==> src/rtl/mips_cpu_pkg.sv <==
// Shared definitions for the MIPS CPU front end: pc_sel encoding (also used by
// the decoder), the fetch FSM state type and the default reset/halt addresses.
package mips_cpu_pkg;

    localparam logic [1:0] PC_SEL_SEQ    = 2'b00;
    localparam logic [1:0] PC_SEL_BRANCH = 2'b01;
    localparam logic [1:0] PC_SEL_JUMP   = 2'b10;
    localparam logic [1:0] PC_SEL_REG    = 2'b11;

    localparam logic [31:0] RESET_VECTOR_DEF = 32'hBFC0_0000;
    localparam logic [31:0] HALT_ADDR_DEF    = 32'h0000_0000;

    typedef enum logic [1:0] {
        ST_FETCH = 2'd0,
        ST_WAIT  = 2'd1,
        ST_EXEC  = 2'd2,
        ST_HALT  = 2'd3
    } fetch_state_t;

endpackage

==> src/rtl/mips_cpu_next_pc.sv <==
// Combinational control-transfer evaluation: decides whether the instruction
// in EXEC transfers control and where to. Only instr[25:0] matters here.
module mips_cpu_next_pc
    import mips_cpu_pkg::*;
(
    input  logic [31:0] i_pc,
    input  logic [25:0] i_instr,
    input  logic [1:0]  i_pc_sel,
    input  logic        i_is_branch,
    input  logic        i_is_true,
    input  logic [31:0] i_reg_target,
    output logic [31:0] o_pc_plus4,
    output logic        o_taken,
    output logic [31:0] o_target
);

    logic [31:0] w_br_target;
    logic [31:0] w_jmp_target;

    // Candidate targets; all arithmetic wraps modulo 2^32
    always_comb begin
        o_pc_plus4   = i_pc + 32'd4;
        w_br_target  = o_pc_plus4 + {{14{i_instr[15]}}, i_instr[15:0], 2'b00};
        w_jmp_target = {o_pc_plus4[31:28], i_instr[25:0], 2'b00};
    end

    // Select target and qualify the transfer; is_branch=0 overrides pc_sel
    always_comb begin
        o_taken  = 1'b0;
        o_target = o_pc_plus4;
        case (i_pc_sel)
            PC_SEL_BRANCH: begin
                o_taken  = i_is_true;
                o_target = w_br_target;
            end
            PC_SEL_JUMP: begin
                o_taken  = 1'b1;
                o_target = w_jmp_target;
            end
            PC_SEL_REG: begin
                o_taken  = 1'b1;
                o_target = i_reg_target;
            end
            default: begin
                o_taken  = 1'b0;
                o_target = o_pc_plus4;
            end
        endcase
        if (!i_is_branch) o_taken = 1'b0;
    end

endmodule

==> src/rtl/mips_cpu_fetch.sv <==
// Instruction fetch stage: owns the PC, reads instruction memory through an
// Avalon-style read with waitrequest, presents one instruction per EXEC cycle
// and applies taken transfers after one branch delay slot. Jumping to
// HALT_ADDR or to a misaligned address stops the CPU until reset.
module mips_cpu_fetch
    import mips_cpu_pkg::*;
#(
    parameter logic [31:0] RESET_VECTOR = RESET_VECTOR_DEF,
    parameter logic [31:0] HALT_ADDR    = HALT_ADDR_DEF
) (
    input  logic        clk,
    input  logic        reset,
    input  logic        clk_enable,
    output logic [31:0] instr_address,
    output logic        instr_read,
    input  logic        instr_waitrequest,
    input  logic [31:0] instr_readdata,
    output logic [31:0] instr_readdata_out,
    output logic        instr_valid,
    input  logic [1:0]  pc_sel,
    input  logic        is_branch,
    input  logic        is_true,
    input  logic [31:0] reg_target,
    output logic [31:0] pc_out,
    output logic [31:0] link_addr,
    output logic        active,
    output logic        fault
);

    fetch_state_t r_state;
    fetch_state_t w_next_state;

    logic [31:0] r_pc;
    logic [31:0] r_instr;
    logic        r_delay_pending;
    logic [31:0] r_pending_target;
    logic        r_fault;

    logic [31:0] w_pc_plus4;
    logic        w_taken;
    logic [31:0] w_target;
    logic [31:0] w_new_pc;
    logic        w_halt_hit;
    logic        w_misaligned;

    mips_cpu_next_pc u_next_pc (
        .i_pc         (r_pc),
        .i_instr      (r_instr[25:0]),
        .i_pc_sel     (pc_sel),
        .i_is_branch  (is_branch),
        .i_is_true    (is_true),
        .i_reg_target (reg_target),
        .o_pc_plus4   (w_pc_plus4),
        .o_taken      (w_taken),
        .o_target     (w_target)
    );

    // PC loaded at the end of EXEC: a delay slot consumes the pending target,
    // otherwise execution continues sequentially (transfers land one slot later)
    always_comb begin
        w_new_pc     = r_delay_pending ? r_pending_target : w_pc_plus4;
        w_halt_hit   = (w_new_pc == HALT_ADDR);
        w_misaligned = !w_halt_hit && (w_new_pc[1:0] != 2'b00);
    end

    // Next-state logic for the fetch FSM
    always_comb begin
        w_next_state = r_state;
        case (r_state)
            ST_FETCH: w_next_state = ST_WAIT;
            ST_WAIT:  if (!instr_waitrequest) w_next_state = ST_EXEC;
            ST_EXEC:  w_next_state = (w_halt_hit || w_misaligned) ? ST_HALT : ST_FETCH;
            ST_HALT:  w_next_state = ST_HALT;
            default:  w_next_state = ST_HALT;
        endcase
    end

    // State register; clk_enable=0 freezes the FSM
    always_ff @(posedge clk or negedge reset) begin
        if (!reset)          r_state <= ST_FETCH;
        else if (clk_enable) r_state <= w_next_state;
    end

    // Datapath registers: instruction capture, PC update, delay slot tracking
    always_ff @(posedge clk or negedge reset) begin
        if (!reset) begin
            r_pc             <= RESET_VECTOR;
            r_instr          <= 32'd0;
            r_delay_pending  <= 1'b0;
            r_pending_target <= 32'd0;
            r_fault          <= 1'b0;
        end else if (clk_enable) begin
            if (r_state == ST_WAIT && !instr_waitrequest) r_instr <= instr_readdata;
            if (r_state == ST_EXEC) begin
                r_pc <= w_new_pc;
                if (r_delay_pending) begin
                    // transfers issued from a delay slot are ignored
                    r_delay_pending <= 1'b0;
                end else if (w_taken) begin
                    r_pending_target <= w_target;
                    r_delay_pending  <= 1'b1;
                end
                if (w_misaligned) r_fault <= 1'b1;
            end
        end
    end

    // Reset gates the read request directly so an in-flight read drops at once
    assign instr_address      = r_pc;
    assign instr_read         = reset && (r_state == ST_FETCH || r_state == ST_WAIT);
    assign instr_valid        = (r_state == ST_EXEC);
    assign instr_readdata_out = r_instr;
    assign pc_out             = r_pc;
    assign link_addr          = r_pc + 32'd8;
    assign active             = (r_state != ST_HALT);
    assign fault              = r_fault;

endmodule

==> config.mk <==
export PLATFORM = ihp-sg13g2
export DESIGN_NAME = mips_cpu_fetch
export DESIGN_NICKNAME = d
export VERILOG_FILES = /design/src/rtl/mips_cpu_pkg.sv /design/src/rtl/mips_cpu_next_pc.sv /design/src/rtl/mips_cpu_fetch.sv
export SDC_FILE = /design/constraint.sdc
export NUM_CORES = 1
export LEC_CHECK = 0
export ABC_AREA = 1
export BUFFER_PORTS_ARGS = -buffer_cell sg13g2_buf_1
export CAP_MARGIN = 20
export CORE_MARGIN = 25
export CORE_UTILIZATION = 35
export DETAILED_ROUTE_END_ITERATION = 12
export PLACE_DENSITY_LB_ADDON = 0.12
export SYNTH_ARGS = -nofsm -noshare
export SYNTH_HDL_FRONTEND = slang
export SYNTH_SLANG_ARGS = --single-unit
==> constraint.sdc <==
create_clock -name clk -period 3.3 [get_ports clk]
set_input_delay 0.66 -clock clk [delete_from_list [all_inputs] [get_ports clk]]
set_output_delay 0.66 -clock clk [all_outputs]
set_load 0.02 [all_outputs]
==> results of run 1 <==
-- layer usage --
metal | up-vias | track usage [%] | part of all wire (%)
Metal1 | 3674 | - | -
Metal2 | 3234 | 17.4 | 46
Metal3 | 75 | 15.6 | 53
Metal4 | 0 | 0 | 1.5
Metal5 | - | 0 | 0
-- placed cells by master (no fill, tap or decap), drive strengths merged --
cell type / instances
buf: 292
nor2: 144
inv: 140
nand2: 127
dfrbpq: 100
a21oi: 97
xnor2: 53
o21ai: 47
nand3: 33
a221oi: 31
a22oi: 28
mux2: 20
nor3: 16
nor2b: 14
nand3b: 12
nor4: 10
nand4: 9
a21o: 7
nand2b: 6
and2: 3
xor2: 1
-- flip-flops by register name, indices dropped and copies added (netlist names) --
name and flops:
r_delay_pending 1, r_state 2, r_pending_target 32, instr_address 32, fault 1, instr_readdata_out 32
-- metrics by stage --
| step | cell area, um2 | power [mW] | worst slack [ns] | util, % | std cells |
|---|---|---|---|---|---|
| finish | 14800 | 7.52 | 0.335 | 41.3 | 1190 |
| global placement | 14000 | 6.43 | 0.356 | 39.0 | 1160 |
| CTS | 14800 | 7.59 | 0.312 | 41.2 | 1189 |
| global route | 14800 | 8.11 | 0.000461 | 41.3 | 1190 |
| floorplan | 12700 | 5.34 | 0.815 | - | 971 |
| detailed placement | 14000 | 6.43 | 0.313 | 39.0 | 1160 |
-- synthesized netlist by cell type (all sizes together) --
cell type / instances / area share (%)
nor4: 10 / 0.86
o21ai: 47 / 3.4
nand2: 127 / 8.0
nor2b: 14 / 1.1
nand3b: 12 / 1.2
a21oi: 97 / 6.9
inv: 128 / 5.5
xor2: 1 / 0.11
nand3: 33 / 2.4
nand2b: 6 / 0.47
dlygate4sd1: 1 / 0.11
a221oi: 31 / 3.5
nor2: 144 / 8.3
buf: 84 / 5.5
dfrbpq: 100 / 38
mux2: 20 / 2.9
xnor2: 53 / 6.0
a21o: 7 / 0.70
nand4: 9 / 0.77
a22oi: 28 / 2.4
and2: 3 / 0.21
nor3: 16 / 1.2
-- tightest hold or removal path: cells and delay by family, from the launching register on --
kind | cells | cell delay, ns
AOI/OAI and AO/OA | 1 | 0.06
buffers and inverters | 1 | 0.04
DFF | 1 | 0.17
-- where the power goes --
group	total, mW	switching (mW)	internal (mW)
clock	1.14	0.397	0.737
combinational	3.65	2.44	1.21
sequential	2.73	0.336	2.40
-- area by class of cell --
| cell class | count | area share [%] |
|---|---|---|
| clock buffers | 17 | 5.06 |
| clock inverters | 12 | 0.441 |
| inverters | 128 | 4.74 |
| multi-input cells | 658 | 43.2 |
| flip-flops and latches | 100 | 33.0 |
| repair buffers | 275 | 13.5 |
-- timing repair --
item                                    4_1_cts  5_1_grt
hold endpoints to repair                      0        0
endpoints found under the setup margin        0        1
setup buffers                                 0        1
-- cell families after synthesis --
| group | after synthesis |
|---|---|
| AO/OA/AOI/OAI | 210 |
| XOR/XNOR | 54 |
| buffers and inverters | 213 |
| flip-flops | 100 |
| multiplexers | 20 |
| AND/OR/NAND/NOR | 374 |
-- final timing paths --
path / start / depth (start not counted) / slack, ns / to
worst max-delay path: instr_address[3] / 20 / 0.33 / r_pending_target[30]
worst min-delay path: r_pending_target[4] / 2 / 0.30 / r_pending_target[4]
worst max register to register: instr_address[3] / 20 / 0.33 / r_pending_target[30]
worst min register to register: r_pending_target[4] / 2 / 0.30 / r_pending_target[4]
max in group asynchronous: reset / 5 / 1.68 / instr_readdata_out[9]
min in group asynchronous: reset / 1 / 0.72 / r_pending_target[24]
==> metrics.txt, run 1 <==
DRC violations left 0; vias per inst 5.87; initial DRC count 386; Post-layout nets 1252; Die X 241 um; Worst path top cell family by delay simple AND/OR/NAND/NOR gates; die area 0.0579 mm2; syn_nets 1043; fmax 337 MHz; compound-gate portion of the synthesized area 16.9%; synth unique cells 31; crit-path max cell delay 0.27 ns; Tmin final 2.97 ns; largest net degree at the start of global routing 17; Cell Area, Synth 0.0127 mm2; root buffer cell buf_8; n_diodes 0; Period Utilization, post-route 89.9%; maximum vdd drop 15500 uV; routed wire length 36100 um; actual slew at the worst max-slew pin 0.480 ns; Static Leak 1360 nW; HPWL Detailed 30800 um; clk_skew 0.00287 ns; endpoints failing setup 0; largest family of logic cells by synthesized area simple AND/OR/NAND/NOR gates; failing checks max-fanout violations; total track usage 8.23%; tapcell count 0; post-synthesis simple-gate area fraction 24.4%; Die H 241 um; # fillers 2389; status finished with violations; post-DR wirelength/cell 30.3 um; # rows 50; post_cts resized 0; DR WL Metal3 19000 um; via count 6983; Crit. End Element register; CP required 3.48 ns; crit path kind reg2reg; Worst Path Arrival 3.14 ns; first-pass GRT wire length 53500 um; clock-pin slew of the registers on the worst-case setup and hold paths 0.03 ns; WL Metal2 16500 um; synthesis-stage register bit count 100; post-synthesis xor/xnor area fraction 6.16%; max_cap viols 0; Final Max Slew Viols 0; Slew HR 80.9%; Num CTS Buffers 17; unrepaired setup endpoints after global routing no; Syn Area/Cell 13.1 um2; Reg area 0.00490 mm2; max-fanout violation count 1; Clock Latency Late Sink 0.30 ns; Final Hold Viols 0; Multi-input gate area 0.00641 mm2; Seq/Total Area, Yosys 38.5%; CTS Sinks 100; Post-CTS Hold Fix Bufs 0; crit path max fanout 7; Ys Warns 1; grt ovf 0; vias in the first global route 7361; share of layout cells above drive strength 1 4.62%; CTS Buffer Depth 2; Cells after Synth 971; initial antenna violation count 0; startpoint types register; critical-path cell list nand2_2 > nor2_2 > nand2_1 > inv_1 > nand2_1 > nor2_1 > nand2_1 > nor4_1 > xnor2_1 > a21oi_1 > xnor2_1 > inv_1 > nor2_1 > a221oi_1 > nand2_2 > nand2_2 > nand3_1 > nand3_1 > nand3_1 > a21oi_1; Core Region 0.0359 mm2; Starting Density 35.4%; CP bufs+invs 2; Final ANT Viol Nets 0; Metal4 routed WL 545 um; Slowest cell on crit path dfrbpq_1; mux cell area share after synthesis 2.85%; setup tns final 0 ns; P per Cell Area 508 mW/mm2; PortBufs 203; Initial DRT Pass Iterations 4; Top-Level Pins 204; CTS tree done; WHS 0.303 ns; Syn-to-layout area delta 16.5%; H-tree levels 4; GPL Wtd Cong 0.589; Hold/Removal Path Class reg2reg
Note: power is estimated with default switching activity, not from simulation.
==> inputs of run 2 (changes only) <==
==> constraint.sdc (replaced) <==
create_clock -name clk -period 3.3 [get_ports clk]
set_input_delay 0.165 -clock clk [delete_from_list [all_inputs] [get_ports clk]]
set_output_delay 0.165 -clock clk [all_outputs]
set_load 0.1 [all_outputs]
==> run 2 against run 1 <==
Against the previous run: count of clock-buffer cells in the layout stayed put; the run still ends with max-fanout violations unresolved; clock skew rose by 0.0024 ns; sequential power is essentially flat; register-to-register slack better by 0.06 ns; combinational power is 59% higher; utilization is essentially flat; critical path type unchanged; via count fell by 1.5%; worst hold slack worse by 0.27 ns; flip-flop and latch count is the same; die area stayed put; fmax up 2.1%; largest power group unchanged.
==> metrics.txt, run 2 (synthesized netlist as in run 1, its figures left out) <==
status finished with violations; failing checks max-fanout violations; Hold Startpoint instr_readdata[12]; worst-case reg-to-reg path depth 20 (unchanged); max_cap viols 0 (unchanged); P per Cell Area 654 mW/mm2 (+29%); Final ANT Viol Nets 0 (unchanged); Static Leak 1360 nW (+0.14%); unrepaired setup endpoints after global routing no; crit path kind reg2reg; Core Region 0.0359 mm2 (unchanged); Syn-to-layout area delta 16.4% (about the same); Post-layout nets 1250 (-0.16%); PortBufs 203 (unchanged); Final Hold Viols 0 (unchanged); Slew HR 81.0% (+0.18 points); DRC violations left 0 (unchanged); commonest non-fill, non-tap cell in the layout buf_1; share of layout cells above drive strength 1 4.80% (+0.18 points); post-DR wirelength/cell 30.5 um (+0.53%); Starting Density 35.4% (unchanged); initial DRC count 267 (-31%); maximum vdd drop 6860 uV (-56%); vias in the first global route 7370 (+0.12%); # rows 50 (unchanged); die area 0.0579 mm2 (unchanged); crit path max fanout 7 (unchanged); Crit. End Element register; Tmin final 2.91 ns (-0.0598 ns); Hold/Removal Path Class in2reg; DR WL Metal3 19200 um (+1.1%); clock-pin slew of the registers on the worst-case setup and hold paths 0.03 ns (about the same); WL Metal2 16500 um (-0.26%); actual slew at the worst max-slew pin 0.476 ns (-0.00441 ns); startpoint types register; GPL Wtd Cong 0.581 (-1.3%); CP required 3.47 ns (about the same); tapcell count 0 (unchanged); clk_skew 0.00528 ns (+0.00241 ns); Initial DRT Pass Iterations 4 (unchanged); routed wire length 36200 um (+0.37%); WHS 0.0370 ns (-0.266 ns); Period Utilization, post-route 88.0% (-1.8 points); H-tree levels 4 (unchanged); hold path depth 3 (+1); fmax 344 MHz (+2.1%); max-fanout violation count 1 (unchanged); post_cts resized 0 (unchanged); Final Max Slew Viols 0 (unchanged); n_diodes 0 (unchanged); initial antenna violation count 0 (unchanged); largest net degree at the start of global routing 17 (unchanged); Post-CTS Hold Fix Bufs 0 (unchanged); non-filler cells, final 1188 (-0.17%); worst r2r src instr_address[3]; Pwr Total 9.69 mW (+29%); total track usage 8.26% (+0.036 points); Clock Latency Late Sink 0.30 ns (about the same); endpoints failing setup 0 (unchanged); Die H 241 um (unchanged); grt ovf 0 (unchanged); # fillers 2389 (unchanged); first-pass GRT wire length 53500 um (about the same); Worst Path Arrival 3.08 ns (-0.06 ns); Setup crit start instr_address[3]; Num CTS Buffers 17 (unchanged); Post CTS Setup Buffer Count 0 (unchanged); CTS tree done; Die X 241 um (unchanged); HPWL Detailed 31000 um (+0.89%); vias per inst 5.79 (-1.3%); CTS Buffer Depth 2 (unchanged); via count 6880 (-1.5%); Top-Level Pins 204 (unchanged); setup tns final 0 ns (unchanged); root buffer cell buf_8; CTS Sinks 100 (unchanged); Placed Instances 1159 (-0.086%); commonest non-fill, non-tap cells in the layout 273 x buf_1, 140 x nor2_1, 139 x inv_1, 100 x nand2_1, 97 x a21oi_1; Metal4 routed WL 506 um (-7.2%)
[run 2: cell types whose count changed in the layout (fill, tap and decap cells not counted)]
cell / previous run / this run
dfrbpq_1: 100 / 96
dfrbpq_2: 0 / 4
buf_2: 2 / 0
[run 2: where the power goes]
part           internal, mW  switching [mW]
Combinational          1.21            4.61
Sequential             2.40           0.336
Clock                 0.737           0.389
Total                  4.35            5.34
[run 2: metrics by stage]
step	setup WS (ns)	cell area [um2]	utilization, %
after floorplan	0.000656	12700	-
after detailed placement	0.417	14000	39.0
after global routing	0.0209	14800	41.2
final	0.395	14800	41.2
after global placement	0.453	14000	39.0
after CTS	0.388	14800	41.2
[run 2: worst max-delay path, cell delays in order (launching register included)]
cell and delay [ns]:
dfrbpq_2 0.23, nand2_2 0.12, nor2_2 0.17, nand2b_2 0.13, inv_4 0.05, nand2_2 0.08
nor2_2 0.11, nand3_1 0.21, nor4_1 0.31, xnor2_1 0.26, nor2_1 0.09, nor2b_1 0.06
inv_1 0.04, nand4_1 0.11, nor4_1 0.23, nand4_1 0.26, nand3_1 0.11, nand2_1 0.06
nand2_1 0.04, nand2_1 0.05, o21ai_1 0.04
[run 2: area by class of cell]
cell class | count | area (um2) | share of cell area (%)
Clock buffer | 17 | 749 | 5.06
Sequential cell | 100 | 4910 | 33.1
Inverter | 128 | 702 | 4.74
Timing Repair Buffer | 273 | 1980 | 13.4
Multi-Input combinational cell | 658 | 6410 | 43.3
Clock inverter | 12 | 65.3 | 0.441
[run 2: layer usage]
metal	track usage (%)	part of all wire, %	up-vias
Metal1	-	-	3669
Metal2	17.6	46	3139
Metal3	15.6	53	72
Metal4	0	1.4	0
Metal5	0	0	-
[run 2: path summary, 6_finish.rpt]
kind / end / slack (ns)
worst max-delay path: r_state[0] / 0.39
worst min-delay path: instr_readdata_out[12] / 0.04
worst max register to register: r_state[0] / 0.39
worst min register to register: r_pending_target[3] / 0.30
max in group asynchronous: instr_readdata_out[16] / 2.13
min in group asynchronous: r_pending_target[16] / 0.37
==> inputs of run 3 (changes only) <==
PLACE_DENSITY = 0.67   (was unset)
PLACE_DENSITY_LB_ADDON = unset   (was 0.12)
SETUP_SLACK_MARGIN = 0.2   (was unset)
==> run 3 against run 2 <==
Against the previous run: the run still ends with max-fanout violations unresolved; largest cell class unchanged; highest routed layer is now Metal5; worst hold slack got worse by 0.0071 ns; setup slack improved by 0.13 ns; clock power barely moved; cell count rose by 0.34%.
==> metrics.txt, run 3 (synthesized netlist as in run 1, its figures left out) <==
die area 0.0579 mm2 (unchanged); Placed Instances 1159 (unchanged); # rows 50 (unchanged); endpoints failing setup 0 (unchanged); maximum vdd drop 10300 uV (+50%); Final Hold Viols 0 (unchanged); HPWL Detailed 30200 um (-2.5%); final instance area 0.0149 mm2 (+0.60%); Post-DP Area 0.0141 mm2 (+0.40%); Die H 241 um (unchanged); unrepaired setup endpoints after global routing no; Final Max Slew Viols 0 (unchanged); Initial DRT Pass Iterations 4 (unchanged); setup tns final 0 ns (unchanged); Period Utilization, post-route 84.0% (-4.1 points); Slowest cell on crit path dfrbpq_2; crit path kind reg2reg; crit-path max cell delay 0.24 ns (-0.07 ns); crit-path most repeated cell nand2_2; status finished with violations; DRC violations left 0 (unchanged); Syn-to-layout area delta 17.1%; Starting Density 35.4% (unchanged); Die X 241 um (unchanged); vias per inst 5.96 (+2.8%); Final Core Density 41.5% (+0.25 points); root buffer cell buf_8; failing checks max-fanout violations; grt ovf 0 (unchanged); initial DRC count 406 (+52%); clk_skew 0.00930 ns (+0.00402 ns); CP required 3.48 ns (about the same); PortBufs 203 (unchanged); max-fanout violation count 1 (unchanged); Hold/Removal Path Class in2reg; Num CTS Buffers 17 (unchanged); initial antenna violation count 0 (unchanged); Static Leak 1370 nW (+0.59%); crit path max fanout 7 (unchanged); Pwr Total 9.71 mW (+0.21%); max_cap viols 0 (unchanged); Worst Slack Setup Final 0.529 ns (+0.135 ns); H-tree levels 4 (unchanged); CTS tree done; largest net degree at the start of global routing 17 (unchanged); Top-Level Pins 204 (unchanged); share of layout cells above drive strength 1 6.29% (+1.5 points); tapcell count 0 (unchanged); via count 7099 (+3.2%); non-filler cells, final 1192 (+0.34%); n_diodes 0 (unchanged); Worst Path Arrival 2.95 ns (-0.13 ns); Final ANT Viol Nets 0 (unchanged); CTS Buffer Depth 2 (unchanged); Crit. End Element register; total track usage 7.96% (-0.30 points); actual slew at the worst max-slew pin 0.471 ns (-0.00522 ns); Place WS 0.450 ns (+0.0332 ns); P per Cell Area 652 mW/mm2 (-0.39%); Tmin final 2.77 ns (-0.135 ns); CTS Sinks 100 (unchanged); Slew HR 81.2% (+0.21 points); Post-layout nets 1254 (+0.32%); routed wire length 35200 um (-2.6%); startpoint types register; commonest non-fill, non-tap cells in the layout 277 x buf_1, 139 x inv_1, 138 x nor2_1, 98 x nand2_1, 94 x a21oi_1; clock-pin slew of the registers on the worst-case setup and hold paths 0.03 ns (about the same); WHS 0.0299 ns (-0.00713 ns); vias in the first global route 7164 (-2.8%); first-pass GRT wire length 51900 um (-3.0%); post-DR wirelength/cell 29.6 um (-3.0%); GPL Wtd Cong 0.570 (-1.9%); Clock Latency Late Sink 0.31 ns (about the same); Core Region 0.0359 mm2 (unchanged); Post-CTS Hold Fix Bufs 0 (unchanged); commonest non-fill, non-tap cell in the layout buf_1; fmax 361 MHz (+4.9%)
## run 3: final timing paths
path | slack [ns] | startpoint | to | cells after the start
worst max-delay path | 0.53 | instr_address[3] | r_pending_target[30] | 29
worst min-delay path | 0.03 | instr_readdata[1] | instr_readdata_out[1] | 3
worst max register to register | 0.53 | instr_address[3] | r_pending_target[30] | 29
worst min register to register | 0.30 | r_pending_target[9] | r_pending_target[9] | 2
max in group asynchronous | 2.33 | reset | r_pending_target[5] | 4
min in group asynchronous | 0.18 | reset | instr_address[30] | 1
## run 3: layout make-up
class | count | area [um2]
clock inverters | 12 | 65.3
multi-input cells | 658 | 6450
repair buffers | 277 | 2010
fillers | 2339 | 21000
clock buffers | 17 | 749
inverters | 128 | 702
flip-flops and latches | 100 | 4920
## run 3: power breakdown
group          total (mW)  switching (mW)  internal, mW
clock                1.12           0.380         0.737
sequential           2.76           0.346          2.41
combinational        5.83            4.61          1.22
total                9.71            5.34          4.37
## run 3: repair_timing
item                                    in CTS  in global routing
setup buffers                                0                  4
endpoints found under the setup margin       0                  2
resized for setup                            0                  1
## run 3: metal layers
metal / vias up / global-route usage (%) / wire length [um]
Metal2: 3259 / 17.9 / 16700
Metal5: - / 0 / 49
Metal4: 4 / 0 / 876
Metal3: 158 / 14.3 / 17600
Metal1: 3678 / - / -
## run 3: critical path: cells and delay by family, from the launching register on
| kind | cells | cell delay [ns] |
|---|---|---|
| compound gates | 1 | 0.07 |
| xor+xnor | 1 | 0.15 |
| flops | 1 | 0.24 |
| buf+inv | 1 | 0.05 |
| simple gates | 26 | 2.16 |
